--- src/rtl/loop_nest_counter_pkg.sv ---
// Shared definitions for the nested loop counter.
//   state_t   : controller FSM encoding (IDLE / RUN / DONE)
//   LEVELS_DEF, WIDTH_DEF : default geometry (3 levels x 4 bits)
//   BUS_W_DEF : packed bound/count bus width, LEVELS*WIDTH
package counter_pkg;
  typedef enum logic [1:0] {IDLE = 2'd0, RUN = 2'd1, DONE = 2'd2} state_t;

  localparam int LEVELS_DEF = 3;
  localparam int WIDTH_DEF  = 4;
  localparam int BUS_W_DEF  = LEVELS_DEF * WIDTH_DEF;
endpackage

--- src/rtl/loop_nest_counter_if.sv ---
// Handshake/bus bundle between the CNN controller and loop_nest_counter.
//   master : controller side (drives start/step/clr/bound_i)
//   slave  : counter side (drives count_o/wrap_o/last_o/done_o/busy_o)
// Level k occupies [k*WIDTH +: WIDTH] of bound_i and count_o.
interface loop_nest_counter_if #(
  parameter int LEVELS = counter_pkg::LEVELS_DEF,
  parameter int WIDTH  = counter_pkg::WIDTH_DEF
);
  logic                      start;
  logic                      step;
  logic                      clr;
  logic [LEVELS*WIDTH-1:0]   bound_i;
  logic [LEVELS*WIDTH-1:0]   count_o;
  logic [LEVELS-1:0]         wrap_o;
  logic                      last_o;
  logic                      done_o;
  logic                      busy_o;

  modport master (
    output start, step, clr, bound_i,
    input  count_o, wrap_o, last_o, done_o, busy_o
  );

  modport slave (
    input  start, step, clr, bound_i,
    output count_o, wrap_o, last_o, done_o, busy_o
  );
endinterface

--- src/rtl/loop_nest_counter_stage.sv ---
// One level of the nested loop counter.
//   clk, rst_n : clock, async active-low reset
//   clr, load  : synchronous zeroing (abort / start of run)
//   carry_in   : advance this level this cycle
//   bnd        : latched bound (>=1 while running); counts 0..bnd-1
//   count      : current value
//   at_max     : count == bnd-1
//   carry_out  : carry_in & at_max, i.e. this level wraps on this cycle
module counter_stage #(
  parameter int WIDTH = 4
) (
  input  logic             clk,
  input  logic             rst_n,
  input  logic             clr,
  input  logic             load,
  input  logic             carry_in,
  input  logic [WIDTH-1:0] bnd,
  output logic [WIDTH-1:0] count,
  output logic             at_max,
  output logic             carry_out
);
  localparam logic [WIDTH-1:0] ONE = {{(WIDTH-1){1'b0}}, 1'b1};

  logic [WIDTH-1:0] r_count;
  logic [WIDTH-1:0] w_top;

  assign w_top     = bnd - ONE;
  assign at_max    = (r_count == w_top);
  assign carry_out = carry_in & at_max;
  assign count     = r_count;

  // Wrapping at bnd-1 keeps the count below bnd, so it can never overflow.
  always_ff @(posedge clk or negedge rst_n) begin
    if (!rst_n)              r_count <= '0;
    else if (clr || load)    r_count <= '0;
    else if (carry_in) begin
      if (at_max)            r_count <= '0;
      else                   r_count <= r_count + ONE;
    end
  end
endmodule

--- src/rtl/loop_nest_counter.sv ---
// Runtime-bounded N-level nested loop counter for CNN address generation.
//   clk, rst_n : clock, async active-low reset
//   bus.start  : latch bounds and zero counts (IDLE only)
//   bus.step   : advance one iteration (RUN only)
//   bus.clr    : synchronous abort to IDLE, beats start/step
//   bus.bound_i: per-level bounds, a bound of 0 is treated as 1
//   bus.count_o: per-level counts
//   bus.wrap_o : combinational, level k wraps on this step
//   bus.last_o : combinational, RUN and every level at bound-1
//   bus.done_o : one-cycle pulse (DONE state) after the final step
//   bus.busy_o : high while in RUN
module loop_nest_counter
  import counter_pkg::*;
#(
  parameter int LEVELS = LEVELS_DEF,
  parameter int WIDTH  = WIDTH_DEF
) (
  input logic               clk,
  input logic               rst_n,
  loop_nest_counter_if.slave bus
);
  state_t                         r_state;
  state_t                         w_state_nxt;
  logic [LEVELS-1:0][WIDTH-1:0]   r_bnd;
  logic [LEVELS-1:0][WIDTH-1:0]   w_count;
  logic [LEVELS-1:0]              w_at_max;
  logic [LEVELS:0]                w_carry;
  logic                           w_run;
  logic                           w_load;
  logic                           w_final;

  assign w_run   = (r_state == RUN);
  assign w_load  = (r_state == IDLE) && bus.start && !bus.clr;
  // Carry into level 0 is the qualified step; the chain ripples up from there.
  assign w_carry[0] = w_run && bus.step;
  assign w_final    = w_carry[LEVELS];

  // Bounds are sampled only on an accepted start, so bound_i may move freely
  // during RUN/DONE.
  always_ff @(posedge clk or negedge rst_n) begin
    if (!rst_n) begin
      r_bnd <= '0;
    end else if (w_load) begin
      for (int k = 0; k < LEVELS; k++) begin
        if (bus.bound_i[k*WIDTH +: WIDTH] == '0)
          r_bnd[k] <= {{(WIDTH-1){1'b0}}, 1'b1};
        else
          r_bnd[k] <= bus.bound_i[k*WIDTH +: WIDTH];
      end
    end
  end

  for (genvar k = 0; k < LEVELS; k++) begin : g_stage
    counter_stage #(.WIDTH(WIDTH)) u_stage (
      .clk       (clk),
      .rst_n     (rst_n),
      .clr       (bus.clr),
      .load      (w_load),
      .carry_in  (w_carry[k]),
      .bnd       (r_bnd[k]),
      .count     (w_count[k]),
      .at_max    (w_at_max[k]),
      .carry_out (w_carry[k+1])
    );
  end

  assign bus.count_o = w_count;
  assign bus.wrap_o  = w_carry[LEVELS:1];
  assign bus.last_o  = w_run && (&w_at_max);

  // FSM: state register
  always_ff @(posedge clk or negedge rst_n) begin
    if (!rst_n) r_state <= IDLE;
    else        r_state <= w_state_nxt;
  end

  // FSM: next state. The carry out of the top level is exactly the final step.
  always_comb begin
    w_state_nxt = r_state;
    if (bus.clr) begin
      w_state_nxt = IDLE;
    end else begin
      case (r_state)
        IDLE:    if (bus.start) w_state_nxt = RUN;
        RUN:     if (w_final)   w_state_nxt = DONE;
        DONE:                   w_state_nxt = IDLE;
        default:                w_state_nxt = IDLE;
      endcase
    end
  end

  // FSM: outputs, decoded from the registered state
  always_comb begin
    bus.busy_o = 1'b0;
    bus.done_o = 1'b0;
    case (r_state)
      RUN:     bus.busy_o = 1'b1;
      DONE:    bus.done_o = 1'b1;
      default: ;
    endcase
  end
endmodule

--- src/flat_wrapper.sv ---
// flat-port wrapper written by rule: the top's interface ports become plain ports
module loop_nest_counter_flat import counter_pkg::*;
#(
  parameter int LEVELS = LEVELS_DEF,
  parameter int WIDTH  = WIDTH_DEF
)
  (clk, rst_n, bus_start, bus_step, bus_clr, bus_bound_i, bus_count_o, bus_wrap_o, bus_last_o, bus_done_o, bus_busy_o);
  loop_nest_counter_if #(.LEVELS(LEVELS), .WIDTH(WIDTH)) bus_i ();
  input logic clk;
  input logic rst_n;
  input wire logic [$bits(bus_i.start)-1:0] bus_start;
  input wire logic [$bits(bus_i.step)-1:0] bus_step;
  input wire logic [$bits(bus_i.clr)-1:0] bus_clr;
  input wire logic [$bits(bus_i.bound_i)-1:0] bus_bound_i;
  output wire logic [$bits(bus_i.count_o)-1:0] bus_count_o;
  output wire logic [$bits(bus_i.wrap_o)-1:0] bus_wrap_o;
  output wire logic [$bits(bus_i.last_o)-1:0] bus_last_o;
  output wire logic [$bits(bus_i.done_o)-1:0] bus_done_o;
  output wire logic [$bits(bus_i.busy_o)-1:0] bus_busy_o;
  assign bus_i.start = bus_start;
  assign bus_i.step = bus_step;
  assign bus_i.clr = bus_clr;
  assign bus_i.bound_i = bus_bound_i;
  assign bus_count_o = bus_i.count_o;
  assign bus_wrap_o = bus_i.wrap_o;
  assign bus_last_o = bus_i.last_o;
  assign bus_done_o = bus_i.done_o;
  assign bus_busy_o = bus_i.busy_o;
  loop_nest_counter #(.LEVELS(LEVELS), .WIDTH(WIDTH)) u_core (.clk(clk), .rst_n(rst_n), .bus(bus_i));
endmodule
--- config.mk ---
export PLATFORM = asap7
export DESIGN_NAME = loop_nest_counter_flat
export DESIGN_NICKNAME = d
export VERILOG_FILES = /design/src/rtl/loop_nest_counter_pkg.sv /design/src/rtl/loop_nest_counter_if.sv /design/src/rtl/loop_nest_counter_stage.sv /design/src/rtl/loop_nest_counter.sv /design/src/flat_wrapper.sv
export SDC_FILE = /design/constraint.sdc
export NUM_CORES = 1
export LEC_CHECK = 0
export CORE_MARGIN = 1
export CORE_UTILIZATION = 60
export CORNER = TC
export DETAILED_ROUTE_END_ITERATION = 10
export DONT_BUFFER_PORTS = 1
export GPL_TIMING_DRIVEN = 0
export HOLD_SLACK_MARGIN = 8.0
export MAX_ROUTING_LAYER = M5
export PLACE_DENSITY = 0.86
export SYNTH_ARGS = -nofsm -noshare
export SYNTH_HDL_FRONTEND = slang
export SYNTH_SLANG_ARGS = --single-unit
--- constraint.sdc ---
# times in ps, capacitances in fF
create_clock -name clk -period 618 [get_ports clk]
set_clock_uncertainty 20 [all_clocks]
set_input_delay 92.7 -clock clk [delete_from_list [all_inputs] [get_ports clk]]
set_output_delay 92.7 -clock clk [all_outputs]
set_load 5 [all_outputs]
# Yosys cells after proc, flatten, opt, wreduce, memory -nomap -nowiden
# Cells that the tools add are included.
[word_totals]
ram_bits = 0
elab_cells = 56
output_inout_bits = 18
mem_count = 0
ff_bits = 26
input_bits = 17
latch_bits = 0
rom_bits = 0
[classes]
multipliers = 0
shifts = 0
div_mod_pow = 0
reduce_logical = 15
eq_ne = 7
bitwise_logic = 3
magnitude_cmp = 0
muxes = 18
n_addsub = 6
[ops]
columns = ["op", "count"]
rows = [
  ["two-way mux 4 bit", 12],
  ["adder 4 x 1 -> 4 bit (second input constant)", 3],
  ["== test 4 bit", 3],
  ["zero test 4 bit", 3],
  ["subtractor 4 x 1 -> 4 bit (second input constant)", 3],
  ["two-way mux 2 bit", 3],
  ["!= test 3 bit (second input constant)", 2],
  ["nonzero test 2 bit", 3],
  ["logical AND 1 bit", 4],
  ["one-hot mux 2 bit (2 select lines)", 1],
  ["AND 1 bit", 3],
  ["AND reduction 3 bit", 1],
  ["== test 2 x 1 -> 1 bit (second input constant)", 1],
  ["== test 2 bit (second input constant)", 1],
  ["zero test 2 bit", 1],
  ["two-way mux 1 bit", 2],
  ["AND reduction 2 bit", 1],
  ["zero test 1 bit", 1],
  ["logical OR 1 bit", 1],
]

# Logic depth before layout (Yosys ltp)
# Gate-level depths: netlist of the first run.
[logic_depth]
ltp_word = 8
mapped_depth = 8

# Cells and area by module
# A second synthesis of the first run with hierarchy kept.
[unflattened]
hier_cells = 212
area_unflattened_um2 = 27.702
[by_module_without_submodules]
columns = ["mod", "cells_per_inst", "seq_area_each_um2", "area_per_inst_um2", "n_inst"]
rows = [
  ["counter_stage", 45, 1.516, 5.570, 3],
  ["loop_nest_counter", 77, 5.307, 10.993, 1],
]

# Worst setup path before layout of the first run
# OpenSTA, ideal clock, no wires.
[synth_timing]
path_kind = "register -> output"
startpoint = "register u_core.g_stage[1].u_stage.r_count[1]"
endpoint = "output bus_wrap_o[2]"
arrival_time_ps = 259.7
path_stages_with_launch = 7
path_buffers = 1
slack_ps = 245.6
cell_sequence = "DFFASRHQNx1 INVx1 AND4x1 OR4x1 AND4x1 AND2x2 BUFx2"
[synth_via]
elab_chain_len = 3
[synth_rtl]
columns = ["item", "line", "text"]
rows = [
  ["start, declared", "loop_nest_counter_stage.sv:24", "logic [WIDTH-1:0] r_count;"],
  ["start signal, assigned", "loop_nest_counter_stage.sv:38", "else r_count <= r_count + ONE;"],
  ["== test 4 bit", "loop_nest_counter_stage.sv:28", "assign at_max = (r_count == w_top);"],
  ["AND 1 bit (2 in series)", "loop_nest_counter_stage.sv:29", "assign carry_out = carry_in & at_max;"],
  ["end, declared", "flat_wrapper.sv:16", "output wire logic [$bits(bus_i.wrap_o)-1:0] bus_wrap_o;"],
]
# No other way between the ends.

# Worst setup path after layout of the first run
# Same ends and word-level chain as after synthesis.

==> metrics.cfg, run 1 <==
[status]
outcome=complete, no violations

[clock_tree]
cts_tree=done
clock-sinks=26
clk_pin_slew_worst_paths_ps=47
numCtsBuffers=3
cts_max_level=1
cts_resized=0
clk_latency_ps=52
clock_path_buffers=2
cts_root_buf=BUFx2

[yosys]
yosysTopAreaCellShare_pct=41.1
ys_async_sr_fraction_pct=100
synthTopCellsByArea=DFFASRHQNx1 41%, AND3x1 6.2%, XNOR2x2 6.0%
ys_ff_latch=26
yosysMostFrequentCell=DFFASRHQNx1
synth.distinct_cells=31
yosysTopAreaCell=DFFASRHQNx1
ys_seq_area_share_pct=41.1
synth_warnings=1
synth.cells.most_frequent=26 x DFFASRHQNx1, 23 x INVx1, 17 x AND3x1
synthCells=173
syn_avg_cell_area_um2=0.139
synth_area_um2=24.0
synth_ff_type=DFFASRHQNx1

[power]
power_density_mw_per_mm2=4180
switchingPower_w=0.0000437
switching_share_pct=39.1
total_leakage_power_nw=18.0
ir_worst_vdd_mv=1.79
intPower_w=0.0000682
combPwrFrac_pct=37.8
power_frac_clock_pct=18.8
seq_power_share_pct=43.4

[min_path]
hold_path_class=input pin to flop

[cells_and_area]
seq_area_um2=9.86
area_delta_synth_final_pct=11.7
multi_input_area_um2=12.1
fillers=203
fin_cells=249
drive_gt1_share_pct=24.6
final_core_util_pct=68.8
fin_nets=221
antenna_cells=0

[timing]
worst_pin_slew_ps=116
fin_crit_sh_pct=74.1
drv_slew=0
finalCriticalPeriod_ps=458
rsz0062_at_grt=no
hold_violations=0
slew_headroom_pct=63.8
tns_ps=0
fmax_ghz=2.18
setup_viol=0

[floorplan]
coreArea_um2=38.9
die_h_um=8.32
die_w_um=8.32
io-pin-count=35
start_util_pct=61.6
dieArea_um2=69.2
rows=23

[setup_path]
worstPathRequired_ps=505
worst_ep_arrival_time_ps=345
crit_path_start_kind=flop
cp-end-kind=output port
path_class=flop to output port
path_max_fanout=6
rrSetupSlack_ps=269

[grt]
grt_overflow=0
first_global_vias=1532
grt_pass1_wl_um=685
grtUsageTotal_pct=10.2
grt_max_degree=27

[placement]
gp_congestion=0.569
dp_hpwl_um=344
port_buffers=0
dp_cells=244

[detailed_routing]
via_per_inst=6.21
initialDrtViolationCount=11
vias=1546
wl_per_cell_um=1.65
antenna_left=0
routed_wl_um=412
dr.pass1.iters=2
drcViolationCount=0

[run]
maxCapViolCount=0

-- placed cells by master (no fill, tap or decap) --
cell type,instances
AND2x2,7
AND2x4,1
AND3x1,17
AND3x2,1
AND4x1,7
AND4x2,3
AO21x1,12
AO21x2,2
AOI21x1,7
BUFx2,8
BUFx3,2
BUFx4f,1
BUFx6f,2
DFFASRHQNx1,26
INVx1,23
INVx2,1
INVx3,1
NAND2x1,5
NOR2x1,10
NOR2x2,1
NOR3x1,2
OA211x2,3
OA21x2,2
OAI21x1,2
OAI22x1,2
OR2x2,3
OR3x1,8
OR4x1,2
TIEHIx1,26
XNOR2x1,4
XNOR2x2,9
XOR2x2,3
-- critical path, stage by stage, from the launching register on --
cell	delay [ps]
DFFASRHQNx1	90
INVx1	47
AND4x1	40
OR4x1	23
AND4x1	35
AND2x2	28
BUFx2	30
-- area by class of cell --
class                           instances  share of cell area, %
Clock buffer                            3                  0.817
Tap cell                               46                   5.01
Inverter                               24                   3.98
Buffer                                  9                   3.27
Clock inverter                          1                  0.272
Multi-Input combinational cell        113                   45.3
Timing Repair Buffer                    1                  0.272
Tie cell                               26                   4.25
Sequential cell                        26                   36.8
-- per-stage QoR --
stage / setup slack, ps / hold slack (ps) / power, W / cell area (µm²)
after floorplan: 246 / 42.0 / 0.0000873 / 25.1
after global placement: 229 / 44.7 / 0.0000899 / 26.4
after detailed placement: 225 / 48.2 / 0.0000912 / 26.4
after CTS: 158 / 14.6 / 0.000112 / 26.8
after global routing: 147 / 13.0 / 0.000116 / 26.8
final: 160 / 14.8 / 0.000112 / 26.8
-- power groups by stage --
stage / clock network, W / logic [W] / registers (W)
global placement: 0 / 0.0000401 / 0.0000497
global route: 0.0000222 / 0.0000442 / 0.0000491
CTS: 0.0000212 / 0.0000423 / 0.0000486
floorplan: 0 / 0.0000384 / 0.0000490
detailed placement: 0 / 0.0000412 / 0.0000500
finish: 0.0000210 / 0.0000423 / 0.0000486
-- state kept, by name, summed over array words and instances, names as in the netlist --
name                          cells
u_core.g_stage.u_stage.count     12
u_core.r_bnd                     12
u_core.r_state                    2
-- timing repair --
action	CTS	global route
hold buffers	1	0
endpoints found under the hold margin	26	0
setup endpoints to repair	0	0
setup buffers	0	0
-- cell families after synthesis --
logic type / synth area share (%)
DFF: 41.1
buffers and inverters: 8.09
and+or+nand+nor: 26.5
other: 0.182
xor gates and xnor gates: 10.9
AOI/OAI and AO/OA: 13.1
-- metal layers --
metal	global-route usage, %	vias to the layer above	wire length [µm]
M7	-	-	0
M6	-	0	0
M5	2.37	0	18
M4	2.80	21	43
M3	16.4	96	205
M2	16.7	828	146
M1	-	601	-
-- path summary, 6_finish.rpt --
check / from / end / cells after the start
hold / removal: bus_bound_i[1] / u_core.r_bnd[1] / 1
hold reg to reg: u_core.r_bnd[8] / u_core.r_bnd[8] / 1
max in group asynchronous: rst_n / u_core.g_stage[2].u_stage.count[3] / 1
setup / recovery: u_core.g_stage[1].u_stage.count[1] / bus_wrap_o[2] / 6
min in group asynchronous: rst_n / u_core.r_bnd[4] / 1
setup reg to reg: u_core.g_stage[1].u_stage.count[1] / u_core.g_stage[2].u_stage.count[3] / 7
No activity file was read; power rests on OpenSTA's default activity.
==> inputs of run 2 (changes only) <==
Clock period 618 ps to 440 ps, I/O delays scaled along.
==> run 2 against run 1 <==
Effect of this change:
- global-route usage grew 0.46 points
- die area unchanged
- worst setup slack worse by 150 ps
- register-to-register slack worse by 170 ps
- clock power is 41% higher
- largest power group unchanged
==> metrics.cfg, run 2 (synthesis gave the netlist of run 1 again) <==
[timing]
slew_headroom_pct=63.2  ; -0.64 points
rsz0062_at_grt=no
drv_slew=0  ; unchanged
fin_crit_sh_pct=97.3
worst_pin_slew_ps=118  ; +2.05 ps
fmax_ghz=2.34
finalCriticalPeriod_ps=428
setup_viol=0  ; unchanged
hold_violations=0  ; unchanged
tns_ps=0  ; unchanged

[detailed_routing]
drcViolationCount=0  ; unchanged
wl_m4_um=44  ; +2.3%
via_per_inst=5.99  ; -3.5%
wl_per_cell_um=1.60  ; -3.2%
initialDrtViolationCount=18  ; +7
route.m3.wl_um=219  ; +6.8%
routed_wl_um=434  ; +5.3%
antenna_left=0  ; unchanged
top_layer_used=M5
vias=1624  ; +5.0%
drt-m2-wl_um=153  ; +4.8%
dr.pass1.iters=4  ; +2

[clock_tree]
cts_tree=done
cts_max_level=1  ; unchanged
cts_root_buf=BUFx2
clock-sinks=26  ; unchanged
clk_latency_ps=52  ; about the same
clock_path_buffers=2  ; unchanged
cts_resized=0  ; unchanged
clk_pin_slew_worst_paths_ps=46  ; about the same
numCtsBuffers=3  ; unchanged

[cells_and_area]
final_core_util_pct=73.0  ; +4.2 points
design_area_um2=28.4  ; +6.0%
mostFrequentLayoutCell=BUFx2
fin_cells=271  ; +8.8%
area_delta_synth_final_pct=18.4
drive_gt1_share_pct=32.0  ; +7.4 points
antenna_cells=0  ; unchanged
seq_area_um2=9.86  ; unchanged
fin_nets=243  ; +10%
layout_common_cells=29 x BUFx2, 26 x DFFASRHQNx1, 26 x TIEHIx1
fillers=195  ; -3.9%
multi_input_area_um2=12.1  ; unchanged

[floorplan]
io-pin-count=35  ; unchanged
start_util_pct=61.6  ; unchanged
rows=23  ; unchanged
die_w_um=8.32  ; unchanged
coreArea_um2=38.9  ; unchanged
die_h_um=8.32  ; unchanged
dieArea_um2=69.2  ; unchanged

[grt]
grt_overflow=0  ; unchanged
grtUsageTotal_pct=10.7  ; +0.46 points
first_global_vias=1619  ; +5.7%
grt_pass1_wl_um=721  ; +5.3%
grt_max_degree=27  ; unchanged

[min_path]
hold_depth=3  ; +2
hold_path_class=input pin to flop
worstHoldStart=bus_clr
holdPathEnd=u_core.r_state[0]

[setup_path]
path_class=flop to output port
reg2reg_from=u_core.r_bnd[1]
reg2reg_depth=8  ; +1
crit_path_start_kind=flop
worstPathRequired_ps=354  ; -151 ps
cp-end-kind=output port
worst_ep_arrival_time_ps=342  ; -3 ps
path_max_fanout=5  ; -1
rrSetupSlack_ps=101  ; -168 ps
worstReg2RegEnd=u_core.g_stage[2].u_stage.count[3]

[placement]
dp_cells=244  ; unchanged
gp_congestion=0.569  ; unchanged
dpl_cell_area_um2=26.4  ; unchanged
port_buffers=0  ; unchanged
dp_hpwl_um=344  ; unchanged

[status]
outcome=complete, no violations

[power]
total_leakage_power_nw=19.7  ; +9.3%
ir_worst_vdd_mv=2.30  ; +29%
power_density_mw_per_mm2=5770  ; +38%

[run]
maxCapViolCount=0  ; unchanged

## run 2: final cells by class
| type | count | area share, % |
|---|---|---|
| multi-input cells | 113 | 42.7 |
| flip-flops and latches | 26 | 34.7 |
| repair buffers | 23 | 5.96 |
| well taps | 46 | 4.73 |
| tie cells | 26 | 4.01 |
| inverters | 24 | 3.75 |
| plain buffers | 9 | 3.08 |
| clock buffers | 3 | 0.770 |
| clock inverters | 1 | 0.257 |
## run 2: per-stage QoR
stage,hold slack (ps),power [W],worst slack [ps]
final,13.3,0.000164,11.9
after global routing,12.4,0.000169,0.738
after CTS,11.5,0.000164,7.12
after detailed placement,25.4,0.000128,73.6
after global placement,25.4,0.000126,77.5
after floorplan,24.8,0.000123,94.3
## run 2: critical path, stage by stage, from the launching register on
cell	delay, ps
DFFASRHQNx1	78
INVx1	50
AND4x1	42
OR3x1	25
AND4x1	37
AND2x2	28
BUFx2	30
## run 2: worst max path at each step
stage                                                  start             to  slack (ps)  cells after the start
final                     u_core.g_stage[2].u_stage.count[0]  bus_wrap_o[2]          12                      6
after detailed placement  u_core.g_stage[1].u_stage.count[1]  bus_wrap_o[2]          74                      6
after global routing      u_core.g_stage[2].u_stage.count[0]  bus_wrap_o[2]         0.7                      6
after floorplan           u_core.g_stage[1].u_stage.count[1]  bus_wrap_o[2]          94                      6
after global placement    u_core.g_stage[1].u_stage.count[1]  bus_wrap_o[2]          78                      6
after CTS                 u_core.g_stage[1].u_stage.count[1]  bus_wrap_o[2]           7                      6
## run 2: what timing repair did
item,CTS,global route
setup buffers,0,1
hold buffers,22,0
endpoints found under the setup margin,0,1
hold endpoints to repair,40,0
## run 2: routing by layer
layer | track usage, % | up-vias
M7 | - | -
M6 | - | 0
M5 | 2.37 | 0
M4 | 3.11 | 22
M3 | 17.5 | 97
M2 | 16.9 | 861
M1 | - | 644
## run 2: power by group
group          internal (W)  leakage (nW)  total (W)  switching (W)
Clock            0.00000810         0.281  0.0000297      0.0000216
Combinational     0.0000338          15.3  0.0000659      0.0000321
Sequential        0.0000586          4.12  0.0000682     0.00000959
==> inputs of run 3 (changes only) <==
--- a/config.mk
+++ b/config.mk
@@ -7,5 +7,5 @@
 export LEC_CHECK = 0
 export CORE_MARGIN = 1
-export CORE_UTILIZATION = 60
+export CORE_UTILIZATION = 59
 export CORNER = TC
 export DETAILED_ROUTE_END_ITERATION = 10
@@ -14,5 +14,5 @@
 export HOLD_SLACK_MARGIN = 8.0
 export MAX_ROUTING_LAYER = M5
-export PLACE_DENSITY = 0.86
+export PLACE_DENSITY = 0.85
 export SYNTH_ARGS = -nofsm -noshare
 export SYNTH_HDL_FRONTEND = slang
--- a/constraint.sdc
+++ b/constraint.sdc
@@ -4,3 +4,3 @@
 set_input_delay 66 -clock clk [delete_from_list [all_inputs] [get_ports clk]]
 set_output_delay 66 -clock clk [all_outputs]
-set_load 5 [all_outputs]
+set_load 10 [all_outputs]
==> run 3 against run 2 <==
Effect of this change:
- sequential power is 0.6% higher
- worst setup slack worse by 1.0 ps
- via count is 2.4% higher
- largest cell class unchanged
- highest routed layer unchanged
- final cell count is 0.74% lower
- wire length is 2.3% higher
- total power is 5.2% higher
- core utilization is 0.59 points lower
- die area is 1.3% higher
- critical path depth is 1 higher
==> metrics.cfg, run 3 (synthesis gave the netlist of run 1 again) <==
[grt]
grt_pass1_wl_um=717  ; -0.55%
grt_overflow=0  ; unchanged
grt_max_degree=27  ; unchanged
grtUsageTotal_pct=10.7  ; +0.023 points
first_global_vias=1611  ; -0.49%

[cells_and_area]
layout_common_cells=27 x BUFx2, 26 x DFFASRHQNx1, 26 x TIEHIx1
fin_nets=241  ; -0.82%
fin_cells=269  ; -0.74%
area_delta_synth_final_pct=18.5  ; about the same
drive_gt1_share_pct=32.3  ; +0.29 points
mostFrequentLayoutCell=BUFx2
fillers=202  ; +3.6%
antenna_cells=0  ; unchanged

[power]
power_density_mw_per_mm2=6070  ; +5.1%
finalPower_w=0.000172  ; +5.2%
ir_worst_vdd_mv=2.38  ; +3.6%
total_leakage_power_nw=19.9  ; +0.97%

[timing]
finalCriticalPeriod_ps=429  ; +1.04 ps
fmax_ghz=2.33  ; -0.24%
setup_viol=0  ; unchanged
worst_hold_slack_ps=9.08  ; -4.21 ps
tns_ps=0  ; unchanged
rsz0062_at_grt=no
worst_pin_slew_ps=112  ; -5.45 ps
final.setup.worst_slack_ps=10.9  ; -1.04 ps
slew_headroom_pct=64.9  ; +1.7 points
fin_crit_sh_pct=97.5  ; +0.24 points
drv_slew=0  ; unchanged
hold_violations=0  ; unchanged

[setup_path]
crit_path_start_kind=flop
reg2reg_depth=8  ; unchanged
crit_start=u_core.g_stage[0].u_stage.count[2]
path_max_fanout=6  ; +1
rrSetupSlack_ps=102  ; about the same
worstReg2RegEnd=u_core.g_stage[2].u_stage.count[3]
worst_ep_arrival_time_ps=343  ; about the same
path_class=flop to output port
worstPathRequired_ps=354  ; about the same
endpoint=bus_wrap_o[2]
cp-end-kind=output port
reg2reg_from=u_core.g_stage[0].u_stage.count[3]

[placement]
port_buffers=0  ; unchanged
gp_congestion=0.565  ; -0.63%
pre_cts_ws_ps=38.2  ; -35.4 ps
dp_cells=244  ; unchanged
dp_hpwl_um=346  ; +0.58%

[detailed_routing]
initialDrtViolationCount=17  ; -1
via_per_inst=6.18  ; +3.2%
wl_per_cell_um=1.65  ; +3.1%
routed_wl_um=444  ; +2.3%
vias=1663  ; +2.4%
antenna_left=0  ; unchanged
drcViolationCount=0  ; unchanged
dr.pass1.iters=4  ; unchanged

[clock_tree]
clock-sinks=26  ; unchanged
clk_pin_slew_worst_paths_ps=44  ; -3 ps
cts_root_buf=BUFx2
cts_max_level=1  ; unchanged
cts_tree=done
clk_latency_ps=51  ; about the same
clock_path_buffers=2  ; unchanged
numCtsBuffers=3  ; unchanged

[floorplan]
dieArea_um2=70.1  ; +1.3%
die_h_um=8.37  ; +0.64%
rows=23  ; unchanged
start_util_pct=61.1  ; -0.53 points
io-pin-count=35  ; unchanged
die_w_um=8.37  ; +0.64%
coreArea_um2=39.2  ; +0.86%

[min_path]
worstHoldStart=bus_bound_i[0]
hold_path_class=input pin to flop

[run]
maxCapViolCount=0  ; unchanged

[status]
outcome=complete, no violations

run 3: final cells by class:
| type | count | area [µm²] | area share, % |
|---|---|---|---|
| plain buffers | 9 | 0.875 | 3.08 |
| clock buffers | 4 | 0.394 | 1.39 |
| inverters | 24 | 1.12 | 3.95 |
| multi-input cells | 113 | 12.1 | 42.7 |
| flip-flops and latches | 26 | 9.86 | 34.7 |
| well taps | 46 | 1.34 | 4.72 |
| tie cells | 26 | 1.14 | 4.00 |
| repair buffers | 21 | 1.55 | 5.44 |
run 3: routing by layer:
metal	share of wire (%)	vias up	wire [µm]	track usage (%)
M1	-	640	-	-
M7	0	-	0	-
M3	51	110	228	17.2
M6	0	0	0	-
M2	35	896	157	17.8
M4	9.2	17	41	2.42
M5	3.6	0	16	2.67
run 3: how the worst min path moves through the flow:
stage / to / cells past startpoint / slack, ps
2_1_floorplan: u_core.g_stage[0].u_stage.count[0] / 0 / 25
3_3_place_gp: u_core.g_stage[0].u_stage.count[3] / 0 / 25
3_5_place_dp: u_core.g_stage[1].u_stage.count[0] / 0 / 26
4_1_cts: u_core.r_bnd[0] / 3 / 8
5_1_grt: u_core.r_bnd[0] / 3 / 9
6_report: u_core.r_bnd[0] / 3 / 9
run 3: critical path, cell delays in order, from the launching register on:
cell	delay (ps)
DFFASRHQNx1	86
XNOR2x1	33
XNOR2x1	22
OA211x2	39
BUFx6f	21
AND2x4	23
AND2x2	27
BUFx2	38
run 3: report_power, final:
| group | switching, W | internal [W] | leakage [nW] |
|---|---|---|---|
| Combinational | 0.0000346 | 0.0000337 | 15.3 |
| Clock | 0.0000207 | 0.0000147 | 0.443 |
| Sequential | 0.00000993 | 0.0000586 | 4.12 |
run 3: repair_timing:
action                     CTS  global route
hold buffers                20             0
hold endpoints to repair    38             0
setup endpoints to repair    2             2
pin swaps                    0             0
gates resized for setup      2             2
setup buffers                0             1
run 3: per-stage QoR:
stage | util [%] | cell area [µm²]
2_1_floorplan | - | 25.1
3_3_place_gp | 67.3 | 26.4
3_5_place_dp | 67.3 | 26.4
4_1_cts | 72.1 | 28.3
5_1_grt | 72.4 | 28.4
6_report | 72.4 | 28.4
